===== config.mk =====
export PLATFORM = ihp-sg13g2
export DESIGN_NAME = alu_serial_ctrl_flat
export DESIGN_NICKNAME = d
export VERILOG_FILES = /design/src/rtl/alu_pkg.sv /design/src/rtl/alu_serial_ctrl_if.sv /design/src/rtl/alu_serial_bit.sv /design/src/rtl/alu_serial_ctrl.sv /design/src/flat_wrapper.sv
export SDC_FILE = /design/constraint.sdc
export NUM_CORES = 1
export LEC_CHECK = 0
export BUFFER_PORTS_ARGS = -buffer_cell sg13g2_buf_2
export CAP_MARGIN = 40
export CORE_MARGIN = 35
export CORE_UTILIZATION = 57
export DETAILED_ROUTE_END_ITERATION = 7
export GPL_ROUTABILITY_DRIVEN = 0
export PLACE_DENSITY = 0.88
export SYNTH_ARGS = -nofsm -noshare
export SYNTH_HDL_FRONTEND = slang
export SYNTH_HIERARCHICAL = 1
export SYNTH_SLANG_ARGS = --single-unit
export TNS_END_PERCENT = 20

===== constraint.sdc =====
create_clock -name clk -period 1.57 [get_ports clk]
set_input_delay 0.314 -clock clk [delete_from_list [all_inputs] [get_ports clk]]
set_output_delay 0.314 -clock clk [all_outputs]
set_load 0.01 [all_outputs]

===== src/rtl/alu_pkg.sv =====
// Shared opcode constants, FSM state encoding and opcode helpers for the
// bit-serial ALU controller and its one-bit slice.
package alu_pkg;

    localparam logic [2:0] OP_AND = 3'b001;
    localparam logic [2:0] OP_OR  = 3'b010;
    localparam logic [2:0] OP_ADD = 3'b011;
    localparam logic [2:0] OP_SUB = 3'b100;
    localparam logic [2:0] OP_NOR = 3'b101;
    localparam logic [2:0] OP_SLT = 3'b110;

    typedef enum logic [1:0] {
        S_IDLE = 2'd0,
        S_RUN  = 2'd1,
        S_DONE = 2'd2
    } state_e;

    function automatic logic op_legal(input logic [2:0] op);
        return (op == OP_AND) || (op == OP_OR) || (op == OP_ADD) ||
               (op == OP_SUB) || (op == OP_NOR) || (op == OP_SLT);
    endfunction

    function automatic logic op_inv_b(input logic [2:0] op);
        return (op == OP_SUB) || (op == OP_SLT);
    endfunction

endpackage


===== src/rtl/alu_serial_ctrl_if.sv =====
// Start/done request bus of the bit-serial ALU; ALU_SERIAL_OPERR_EN adds op_err.
interface alu_serial_ctrl_if #(
    parameter int unsigned WIDTH = 32
);
    logic             start;
    logic [2:0]       op;
    logic [WIDTH-1:0] src1;
    logic [WIDTH-1:0] src2;
    logic             busy;
    logic             done;
    logic [WIDTH-1:0] result;
    logic             zero;
    logic             cout;
    logic             overflow;
`ifdef ALU_SERIAL_OPERR_EN
    logic             op_err;
`endif

    modport master (
`ifdef ALU_SERIAL_OPERR_EN
        input  op_err,
`endif
        output start, op, src1, src2,
        input  busy, done, result, zero, cout, overflow
    );

    modport slave (
`ifdef ALU_SERIAL_OPERR_EN
        output op_err,
`endif
        input  start, op, src1, src2,
        output busy, done, result, zero, cout, overflow
    );
endinterface


===== src/rtl/alu_serial_bit.sv =====
// Combinational one-bit ALU slice: logic ops on a/b, full add of a and (b ^ b_inv).
module alu_serial_bit
    import alu_pkg::*;
(
    input  logic       a,
    input  logic       b,
    input  logic       b_inv,
    input  logic       cin,
    input  logic [2:0] op,
    output logic       r,
    output logic       cout
);

    logic bb;
    logic sum;
    logic carry;

    always_comb begin
        bb    = b ^ b_inv;
        sum   = a ^ bb ^ cin;
        carry = (a & bb) | (cin & (a ^ bb));
        r     = 1'b0;
        cout  = 1'b0;
        case (op)
            OP_AND: r = a & b;
            OP_OR:  r = a | b;
            OP_NOR: r = ~(a | b);
            OP_ADD, OP_SUB, OP_SLT: begin
                r    = sum;
                cout = carry;
            end
            default: ;
        endcase
    end

endmodule


===== src/rtl/alu_serial_ctrl.sv =====
// Bit-serial ALU sequencer driving one alu_serial_bit slice LSB-first.
// Optional macro ALU_SERIAL_OPERR_EN: op_err output, illegal opcodes skip RUN.
module alu_serial_ctrl
    import alu_pkg::*;
#(
    parameter int unsigned WIDTH = 32,
    parameter int unsigned CNT_W = 6
) (
    input  logic              clk,
    input  logic              rst_n,
    alu_serial_ctrl_if.slave  bus
);

    state_e           state_q, state_d;
    logic [CNT_W-1:0] cnt_q, cnt_d;
    logic [WIDTH-1:0] a_q, a_d, b_q, b_d, sh_q, sh_d;
    logic [WIDTH-1:0] result_q, result_d;
    logic [2:0]       op_q, op_d;
    logic             c_q, c_d;
    logic             fin_c_q, fin_c_d, fin_ov_q, fin_ov_d;
    logic             zero_q, zero_d, cout_q, cout_d, overflow_q, overflow_d;
    logic             bit_r, bit_c;
`ifdef ALU_SERIAL_OPERR_EN
    logic             op_err_q, op_err_d;
`endif

    alu_serial_bit u_bit (
        .a     (a_q[0]),
        .b     (b_q[0]),
        .b_inv (op_inv_b(op_q)),
        .cin   (c_q),
        .op    (op_q),
        .r     (bit_r),
        .cout  (bit_c)
    );

    always_comb begin
        state_d    = state_q;
        cnt_d      = cnt_q;
        a_d        = a_q;
        b_d        = b_q;
        sh_d       = sh_q;
        op_d       = op_q;
        c_d        = c_q;
        fin_c_d    = fin_c_q;
        fin_ov_d   = fin_ov_q;
        result_d   = result_q;
        zero_d     = zero_q;
        cout_d     = cout_q;
        overflow_d = overflow_q;
`ifdef ALU_SERIAL_OPERR_EN
        op_err_d   = op_err_q;
`endif
        case (state_q)
            S_IDLE, S_DONE: begin
                if (bus.start) begin
                    a_d     = bus.src1;
                    b_d     = bus.src2;
                    op_d    = bus.op;
                    cnt_d   = '0;
                    c_d     = op_inv_b(bus.op);
                    state_d = S_RUN;
`ifdef ALU_SERIAL_OPERR_EN
                    if (!op_legal(bus.op)) begin
                        state_d    = S_DONE;
                        result_d   = '0;
                        zero_d     = 1'b1;
                        cout_d     = 1'b0;
                        overflow_d = 1'b0;
                        op_err_d   = 1'b1;
                    end
`endif
                end else begin
                    state_d = S_IDLE;
                end
            end
            S_RUN: begin
                cnt_d = cnt_q + 1'b1;
                // Counter runs one past the MSB: the extra cycle publishes
                // result/flags (SLT sign fix needs the latched MSB carries).
                if (cnt_q == CNT_W'(WIDTH)) begin
                    state_d    = S_DONE;
                    cout_d     = 1'b0;
                    overflow_d = 1'b0;
`ifdef ALU_SERIAL_OPERR_EN
                    op_err_d   = 1'b0;
`endif
                    case (op_q)
                        OP_ADD, OP_SUB: begin
                            result_d   = sh_q;
                            cout_d     = fin_c_q;
                            overflow_d = fin_ov_q;
                        end
                        OP_SLT:                 result_d = {{(WIDTH-1){1'b0}}, sh_q[WIDTH-1] ^ fin_ov_q};
                        OP_AND, OP_OR, OP_NOR:  result_d = sh_q;
                        default:                result_d = '0;
                    endcase
                    zero_d = (result_d == '0);
                end else begin
                    a_d  = a_q >> 1;
                    b_d  = b_q >> 1;
                    sh_d = {bit_r, sh_q[WIDTH-1:1]};
                    c_d  = bit_c;
                    if (cnt_q == CNT_W'(WIDTH - 1)) begin
                        fin_c_d  = bit_c;
                        fin_ov_d = c_q ^ bit_c;
                    end
                end
            end
            default: state_d = S_IDLE;
        endcase
    end

    always_ff @(posedge clk or negedge rst_n) begin
        if (!rst_n) begin
            state_q    <= S_IDLE;
            cnt_q      <= '0;
            a_q        <= '0;
            b_q        <= '0;
            sh_q       <= '0;
            op_q       <= '0;
            c_q        <= 1'b0;
            fin_c_q    <= 1'b0;
            fin_ov_q   <= 1'b0;
            result_q   <= '0;
            zero_q     <= 1'b0;
            cout_q     <= 1'b0;
            overflow_q <= 1'b0;
`ifdef ALU_SERIAL_OPERR_EN
            op_err_q   <= 1'b0;
`endif
        end else begin
            state_q    <= state_d;
            cnt_q      <= cnt_d;
            a_q        <= a_d;
            b_q        <= b_d;
            sh_q       <= sh_d;
            op_q       <= op_d;
            c_q        <= c_d;
            fin_c_q    <= fin_c_d;
            fin_ov_q   <= fin_ov_d;
            result_q   <= result_d;
            zero_q     <= zero_d;
            cout_q     <= cout_d;
            overflow_q <= overflow_d;
`ifdef ALU_SERIAL_OPERR_EN
            op_err_q   <= op_err_d;
`endif
        end
    end

    assign bus.busy     = (state_q == S_RUN);
    assign bus.done     = (state_q == S_DONE);
    assign bus.result   = result_q;
    assign bus.zero     = zero_q;
    assign bus.cout     = cout_q;
    assign bus.overflow = overflow_q;
`ifdef ALU_SERIAL_OPERR_EN
    assign bus.op_err   = op_err_q;
`endif

endmodule

===== src/flat_wrapper.sv =====
// flat-port wrapper written by rule: the top's interface ports become plain ports
module alu_serial_ctrl_flat import alu_pkg::*;
#(
    parameter int unsigned WIDTH = 32,
    parameter int unsigned CNT_W = 6
)
  (clk, rst_n, bus_start, bus_op, bus_src1, bus_src2, bus_busy, bus_done, bus_result, bus_zero, bus_cout, bus_overflow);
  alu_serial_ctrl_if #(.WIDTH(WIDTH)) bus_i ();
  input  logic clk;
  input  logic rst_n;
  input wire logic [$bits(bus_i.start)-1:0] bus_start;
  input wire logic [$bits(bus_i.op)-1:0] bus_op;
  input wire logic [$bits(bus_i.src1)-1:0] bus_src1;
  input wire logic [$bits(bus_i.src2)-1:0] bus_src2;
  output wire logic [$bits(bus_i.busy)-1:0] bus_busy;
  output wire logic [$bits(bus_i.done)-1:0] bus_done;
  output wire logic [$bits(bus_i.result)-1:0] bus_result;
  output wire logic [$bits(bus_i.zero)-1:0] bus_zero;
  output wire logic [$bits(bus_i.cout)-1:0] bus_cout;
  output wire logic [$bits(bus_i.overflow)-1:0] bus_overflow;
  assign bus_i.start = bus_start;
  assign bus_i.op = bus_op;
  assign bus_i.src1 = bus_src1;
  assign bus_i.src2 = bus_src2;
  assign bus_busy = bus_i.busy;
  assign bus_done = bus_i.done;
  assign bus_result = bus_i.result;
  assign bus_zero = bus_i.zero;
  assign bus_cout = bus_i.cout;
  assign bus_overflow = bus_i.overflow;
  alu_serial_ctrl #(.WIDTH(WIDTH), .CNT_W(CNT_W)) u_core (.clk(clk), .rst_n(rst_n), .bus(bus_i));
endmodule

==> summary.md, run 1 <==
| Metric | Value |
|---|---|
| DR pass1 iterations | `4` |
| Logic pwr share | `24.1%` |
| Peak supply drop | `around 19000 uV` |
| Most common cell after layout, fill and taps aside | `mux2_1` |
| Post-Syn Instances | `between 500 and 600` |
| Total of max-cap violations | `0` |
| Post-synth cell types | `29` |
| Req. time, crit path | `1.81 ns` |
| Routed vias | `approximately 4700` |
| Rows | `37` |
| First-pass GRT wire length | `roughly 35 mm` |
| Synthesis Warnings | `5` |
| Multi-input logic area | `between 4000 and 5000 um^2` |
| Reg area | `around 7000 um^2` |
| Net Sw Frac | `about 22%` |
| Sequential power share | `between 40 and 50%` |
| Status | `finished with violations` |
| Largest net degree at the start of global routing | `17` |
| Mean Syn Cell Area | `between 20 and 25 um^2` |
| Fin. max-slew vios | `0` |
| FMAX | `around 700 MHz` |
| Routed Antenna Nets | `0` |
| Relative slew slack | `88.21%` |
| CTS tree | `built` |
| Worst Setup End Kind | `register` |
| Pleak | `about 0.47 uW` |
| Final wirelength | `between 20 and 25 mm` |
| Clock Tree Root | `buf_8` |
| Tap cells | `0` |
| # port buffers | `between 100 and 150` |
| Design area | `roughly 15000 um^2` |
| Clock Latency Late Sink | `between 0.3 and 0.4 ns` |
| Crit path DAT | `about 1.7 ns` |
| Pint | `between 10000 and 15000 uW` |
| Total power | `around 16000 uW` |
| Net Switching | `between 3000 and 4000 uW` |
| PwrDens | `~1100 nW/um^2` |
| Final setup TNS | `0 ns` |
| Worst-path fanout max | `8` |
| Layout Area Growth over Synthesis | `23.52%` |
| Number of hold violations in the final report | `0` |
| Final period utilization | `about nine tenths` |
| Initial antenna violation count | `0` |
| Avg WL per Cell | `~30 um` |
| Fillers | `793` |
| Post-DP Area | `13330 um^2` |
| Hold Crit Class | `primary input to register` |
| Hold_buf cts | `0` |
| Max-fanout violation count | `1` |
| Via density | `6.233` |
| # clock sinks | `145` |
| Worst-path clk slew | `approximately 0.030 ns` |
| Ports | `107` |
| Layout Utilization | `73.36%` |
| Slack of the critical path | `roughly 0.15 ns` |
| Setup bufs post-CTS | `0` |
| Synthesized flop and latch total | `~150` |
| Clock tree buffer depth | `3` |
| Core area | `20340 um^2` |
| Fin nets | `between 800 and 900` |
| Cts bufs inserted | `49` |
| Share of layout cells above drive strength 1 | `approximately 23%` |
| DR iter-0 viols | `between 100 and 150` |
| Total global routing overflow | `0` |
| Pin slew with the least headroom to its limit | `about 0.30 ns` |
| Residual DRC | `0` |
| Number of global-route vias before repair | `~5000` |
| Die area | `roughly 46000 um^2` |
| Unrepaired setup endpoints after global routing | `false` |
| Syn Nets | `slightly above 600` |
| Failing checks | `max-fanout violations` |
| GR Util All Layers | `around 6.7%` |
| Clock Power Share | `a little over a quarter` |
| Ant diodes | `0` |
| Chip height | `between 200 and 250 um` |
| Die width | `215.6 um` |
| Fin Clk Skew | `around 0.014 ns` |
| Fin crit period | `about 1.4 ns` |
| Most frequent cells in the layout | `159 x mux2_1, 145 x dfrbpq_1, 113 x buf_2, 77 x nand2_1, 63 x buf_1` |
| Setup violations, final | `0` |
| Htree depth | `5` |
| Half-perimeter wire length after placement | `around 17 mm` |
| Pre-CTS setup slack | `around 0.16 ns` |
| Post-Syn Area | `12080 um^2` |
| Crit path kind | `register to register` |
| Sequential share of the synthesized area | `58.80%` |
| Starting Density | `59.39%` |
| Startpoint types | `register` |
[cell usage after synthesis]
cell type | count | share of area, %
dfrbpq_1 | 145 | 59
a21oi_1 | 5 | 0.38
and3_1 | 2 | 0.21
buf_4 | 5 | 0.60
nor2_1 | 3 | 0.18
o21ai_1 | 51 | 3.8
nor4_2 | 1 | 0.18
nand3b_1 | 3 | 0.32
or2_1 | 1 | 0.075
xnor2_1 | 3 | 0.36
a21o_1 | 2 | 0.21
xor2_1 | 3 | 0.36
inv_2 | 1 | 0.060
and4_1 | 1 | 0.12
mux2_1 | 159 | 24
nand2_1 | 77 | 4.6
inv_1 | 7 | 0.32
buf_2 | 4 | 0.30
nor3_1 | 3 | 0.23
nor2b_1 | 5 | 0.38
nand2b_1 | 4 | 0.30
a21oi_2 | 1 | 0.12
nand4_1 | 4 | 0.36
a22oi_1 | 2 | 0.18
nand3_1 | 8 | 0.60
nor4_1 | 8 | 0.72
buf_8 | 5 | 0.98
buf_1 | 21 | 1.3
and2_1 | 1 | 0.075
[critical path: stages (launching register included)]
cell      delay, ns
dfrbpq_1       0.18
nand2b_1       0.14
buf_2          0.18
buf_1          0.23
buf_2          0.21
mux2_1         0.21
mux2_1         0.13
[state kept, by name, summed over array words and instances, names as in the netlist, 2 cells and up]
signal,flops
u_core/a_q,32
u_core/cnt_q,6
u_core/bus.result,32
u_core/b_q,32
u_core/op_q,3
u_core/state_q,2
u_core/sh_q,32
[logic make-up after synthesis]
family / Yosys count / share of synthesized area (%)
AO/OA/AOI/OAI: 61 / 4.716
XOR/XNOR: 6 / 0.7209
buffers and inverters: 43 / 3.515
flip-flops: 145 / 58.80
multiplexers: 159 / 23.88
AND/OR/NAND/NOR: 121 / 8.366
[power by group through the flow]
stage,Clock (uW),Combinational [uW],Sequential (uW)
after floorplan,0,3080,7740
after global placement,0,3720,7900
after detailed placement,0,3890,7970
after CTS,4380,3920,7960
after global routing,4570,4240,8090
final,4350,3910,7950
[worst paths after layout]
kind,cells past startpoint,startpoint,end,slack (ns)
setup reg to reg,6,u_core/state_q[1],u_core/b_q[27],0.15
min in group asynchronous,2,rst_n,u_core/a_q[2],0.30
hold reg to reg,2,u_core/bus.result[19],u_core/bus.result[19],0.28
max in group asynchronous,3,rst_n,u_core/a_q[10],0.81
setup / recovery,6,u_core/state_q[1],u_core/b_q[27],0.15
hold / removal,3,bus_src1[31],u_core/a_q[31],0.12
[layout make-up]
type	instances	share of cell area [%]
Clock buffer	49	10.08
Inverter	8	0.3040
Clock inverter	15	0.5472
Timing Repair Buffer	184	10.96
Multi-Input combinational cell	347	30.51
Sequential cell	145	47.60
[per-layer routing]
layer / vias to the layer above / routed length [um] / track usage, %
Metal3: 65 / 10630 / 10.79
Metal1: 2412 / - / -
Metal5: - / 0 / 0
Metal2: 2185 / 12120 / 16.24
Metal4: 0 / 364 / 0.1609
[repair_timing]
action	CTS	global route
endpoints found under the setup margin	0	1
resized for setup	0	1
endpoints found under the hold margin	0	0
[per-stage QoR]
stage | hold WS (ns) | cells
floorplan | 0.2722 | 535
global placement | 0.2710 | 684
detailed placement | 0.2751 | 684
CTS | 0.09583 | 748
global route | 0.1015 | 748
finish | 0.1169 | 748
Note: power is estimated with default switching activity, not from simulation.
==> run 2: changes to the inputs <==
--- a/config.mk
+++ b/config.mk
@@ -7,11 +7,13 @@
 export LEC_CHECK = 0
 export BUFFER_PORTS_ARGS = -buffer_cell sg13g2_buf_2
 export CAP_MARGIN = 40
+export CELL_PAD_IN_SITES_DETAIL_PLACEMENT = 1
+export CELL_PAD_IN_SITES_GLOBAL_PLACEMENT = 1
 export CORE_MARGIN = 35
-export CORE_UTILIZATION = 57
+export CORE_UTILIZATION = 47
 export DETAILED_ROUTE_END_ITERATION = 7
 export GPL_ROUTABILITY_DRIVEN = 0
-export PLACE_DENSITY = 0.88
+export PLACE_DENSITY = 0.87
 export SYNTH_ARGS = -nofsm -noshare
 export SYNTH_HDL_FRONTEND = slang
 export SYNTH_HIERARCHICAL = 1
==> run 2 against run 1 <==
Compared with the run above:
- the run still ends with max-fanout violations unresolved
- power grew 0.49%
- count of clock-buffer cells in the layout is the same
- register-to-register slack lost 0.02 ns
- largest power group unchanged
- sequential share of layout area grew 0.31 points
- global-route usage shrank 0.20 points
- utilization shrank 14 points
- fmax shrank 1.2%
- critical path depth shrank 1
- hold slack gained 0.0035 ns
- highest routed layer unchanged
- first-iteration DRC count grew 89%
==> summary.md, run 2 (synthesized netlist as in run 1, its figures left out) <==
| Metric | Value |
|---|---|
| Status | `finished with violations (unchanged)` |
| Tap cells | `0 (unchanged)` |
| Pin slew with the least headroom to its limit | `0.3967 ns (was 0.2956 ns)` |
| Starting Density | `48.77% (was 59.39%)` |
| Pint | `12550 uW (was 12590 uW)` |
| Ports | `107 (unchanged)` |
| Htree depth | `5 (unchanged)` |
| Cts bufs inserted | `49 (unchanged)` |
| Final wirelength | `25.57 mm (was 23.11 mm)` |
| Rows | `41 (was 37)` |
| Worst-path clk slew | `0.02 ns (was 0.03 ns)` |
| Layout Area Growth over Synthesis | `22.72% (was 23.52%)` |
| Number of global-route vias before repair | `5053 (was 4974)` |
| Fin crit period | `1.435 ns (was 1.418 ns)` |
| Startpoint types | `register (unchanged)` |
| Share of layout cells above drive strength 1 | `22.55% (was 23.13%)` |
| Unrepaired setup endpoints after global routing | `false (unchanged)` |
| CTS tree | `built (unchanged)` |
| Final hold slack | `0.1204 ns (was 0.1169 ns)` |
| Sequential power share | `49.1% (about the same)` |
| FMAX | `696.8 MHz (was 705.2 MHz)` |
| RR Endpoint | `u_core/bus.result[30] (was u_core/b_q[27])` |
| Reg-to-reg slack, setup | `0.13 ns (was 0.15 ns)` |
| Avg WL per Cell | `34.32 um (was 30.90 um)` |
| Fin Clk Skew | `0.005213 ns (was 0.01418 ns)` |
| Routed Antenna Nets | `0 (unchanged)` |
| Hold worst-path end | `u_core/a_q[31] (unchanged)` |
| Ant diodes | `0 (unchanged)` |
| Worst reg2reg path depth | `5 (was 6)` |
| Via density | `6.209 (was 6.233)` |
| First-pass GRT wire length | `38.30 mm (was 35.12 mm)` |
| Wire length on Metal2 | `14.16 mm (was 12.12 mm)` |
| Min-Delay Startpoint | `bus_src1[31] (unchanged)` |
| GR Util All Layers | `6.459% (was 6.655%)` |
| Final period utilization | `91.41% (was 90.33%)` |
| Setup violations, final | `0 (unchanged)` |
| # port buffers | `106 (unchanged)` |
| Chip height | `230.3 um (was 215.6 um)` |
| Worst Setup End Kind | `register (unchanged)` |
| Relative slew slack | `84.18% (was 88.21%)` |
| Clock Tree Root | `buf_8 (unchanged)` |
| Crit path DAT | `1.67 ns (was 1.66 ns)` |
| Most common cell after layout, fill and taps aside | `mux2_1 (unchanged)` |
| DR WL Metal4 | `132 um (was 364 um)` |
| Pleak | `0.6697 uW (was 0.4740 uW)` |
| DR iter-0 viols | `208 (was 110)` |
| Hold Crit Class | `primary input to register (unchanged)` |
| Initial antenna violation count | `0 (unchanged)` |
| Residual DRC | `0 (unchanged)` |
| Final setup TNS | `0 ns (unchanged)` |
| Req. time, crit path | `1.80 ns (was 1.81 ns)` |
| Max-fanout violation count | `1 (unchanged)` |
| Most frequent cells in the layout | `159 x mux2_1, 145 x dfrbpq_1, 113 x buf_2, 77 x nand2_1, 66 x buf_1 (was 159 x mux2_1, 145 x dfrbpq_1, 113 x buf_2, 77 x nand2_1, 63 x buf_1)` |
| Total of max-cap violations | `0 (unchanged)` |
| Fin nets | `802 (was 805)` |
| DR pass1 iterations | `4 (unchanged)` |
| Clock Latency Late Sink | `0.37 ns (about the same)` |
| Core area | `24770 um^2 (was 20340 um^2)` |
| Half-perimeter wire length after placement | `19.10 mm (was 17.46 mm)` |
| Peak supply drop | `25640 uV (was 18650 uV)` |
| Die area | `53050 um^2 (was 46470 um^2)` |
| Clock tree buffer depth | `3 (unchanged)` |
| Largest net degree at the start of global routing | `17 (unchanged)` |
| Total power | `16290 uW (was 16210 uW)` |
| Die width | `230.3 um (was 215.6 um)` |
| Clock Power Share | `26.8% (about the same)` |
| Worst-path fanout max | `8 (unchanged)` |
| # clock sinks | `145 (unchanged)` |
| PwrDens | `1098 nW/um^2 (was 1086 nW/um^2)` |
| Wire length on Metal3 | `11.27 mm (was 10.63 mm)` |
| Number of hold violations in the final report | `0 (unchanged)` |
| Fin. max-slew vios | `0 (unchanged)` |
| Net Switching | `3736 uW (was 3616 uW)` |
| Crit path kind | `register to register (unchanged)` |
| Net Sw Frac | `22.94% (was 22.32%)` |
| Hold Path Stages | `3 (unchanged)` |
| Worst reg2reg startpoint | `u_core/cnt_q[0] (was u_core/state_q[1])` |
| Logic pwr share | `24.1% (about the same)` |
| Total global routing overflow | `0 (unchanged)` |
| Routed vias | `4626 (was 4662)` |
| Failing checks | `max-fanout violations (unchanged)` |
-- run 2: cell types whose count changed in the layout (fill, tap and decap cells not counted) --
cell      change
buf_8         -4
buf_1         +3
buf_4         -2
nand2b_1      -1
nand2b_2      +1
-- run 2: area by class of cell --
| cell class | instances | area (um^2) |
|---|---|---|
| Clock buffer | 49 | 1504 |
| Clock inverter | 15 | 81.65 |
| Timing Repair Buffer | 181 | 1533 |
| Sequential cell | 145 | 7103 |
| Inverter | 8 | 45.36 |
| Multi-Input combinational cell | 347 | 4558 |
| Fill cell | 1445 | 9947 |
-- run 2: timing repair --
action / CTS / global route
gates resized for setup: 0 / 1
setup endpoints to repair: 0 / 1
hold buffers: 0 / 0
setup buffers: 0 / 0
-- run 2: per-layer routing --
layer   global-route usage (%)  part of all wire [%]  vias to the layer above
Metal1                       -                     -                     2412
Metal2                   16.42                    55                     2178
Metal3                   10.05                    44                       36
Metal4                 0.01646                  0.52                        0
Metal5                       0                     0                        -
-- run 2: metrics by stage --
step | setup slack, ns | util (%) | instances | instance area (um^2)
2_1_floorplan | 0.4067 | - | 535 | 12080
3_3_place_gp | 0.1717 | 53.42 | 681 | 13230
3_5_place_dp | 0.1323 | 53.42 | 681 | 13230
4_1_cts | 0.05514 | 59.83 | 745 | 14820
5_1_grt | 0.03548 | 59.85 | 745 | 14830
6_report | 0.1349 | 59.85 | 745 | 14830
-- run 2: worst max-delay path by stage --
stage                     cells after the start                     to  slack (ns)         startpoint
after CTS                                     4               bus_busy        0.06  u_core/state_q[0]
after global placement                        5  u_core/bus.result[30]        0.17    u_core/cnt_q[0]
after detailed placement                      5  u_core/bus.result[30]        0.13    u_core/cnt_q[1]
after global routing                          6  u_core/bus.result[14]        0.04    u_core/cnt_q[1]
final                                         5  u_core/bus.result[30]        0.13    u_core/cnt_q[0]
after floorplan                               7             u_core/c_q        0.41          bus_start
-- run 2: worst max-delay path: stages, from the launching register on --
cell and delay, ns:
dfrbpq_1 0.24, nor4_2 0.21, nand3_1 0.35, buf_2 0.21, buf_1 0.15, o21ai_1 0.13
-- run 2: power groups by stage --
stage	Combinational (uW)	Sequential (uW)	Clock, uW
global placement	3680	7920	0
CTS	3960	8000	4410
finish	3930	7990	4370
floorplan	3080	7740	0
global route	4280	8130	4590
detailed placement	3900	8000	0
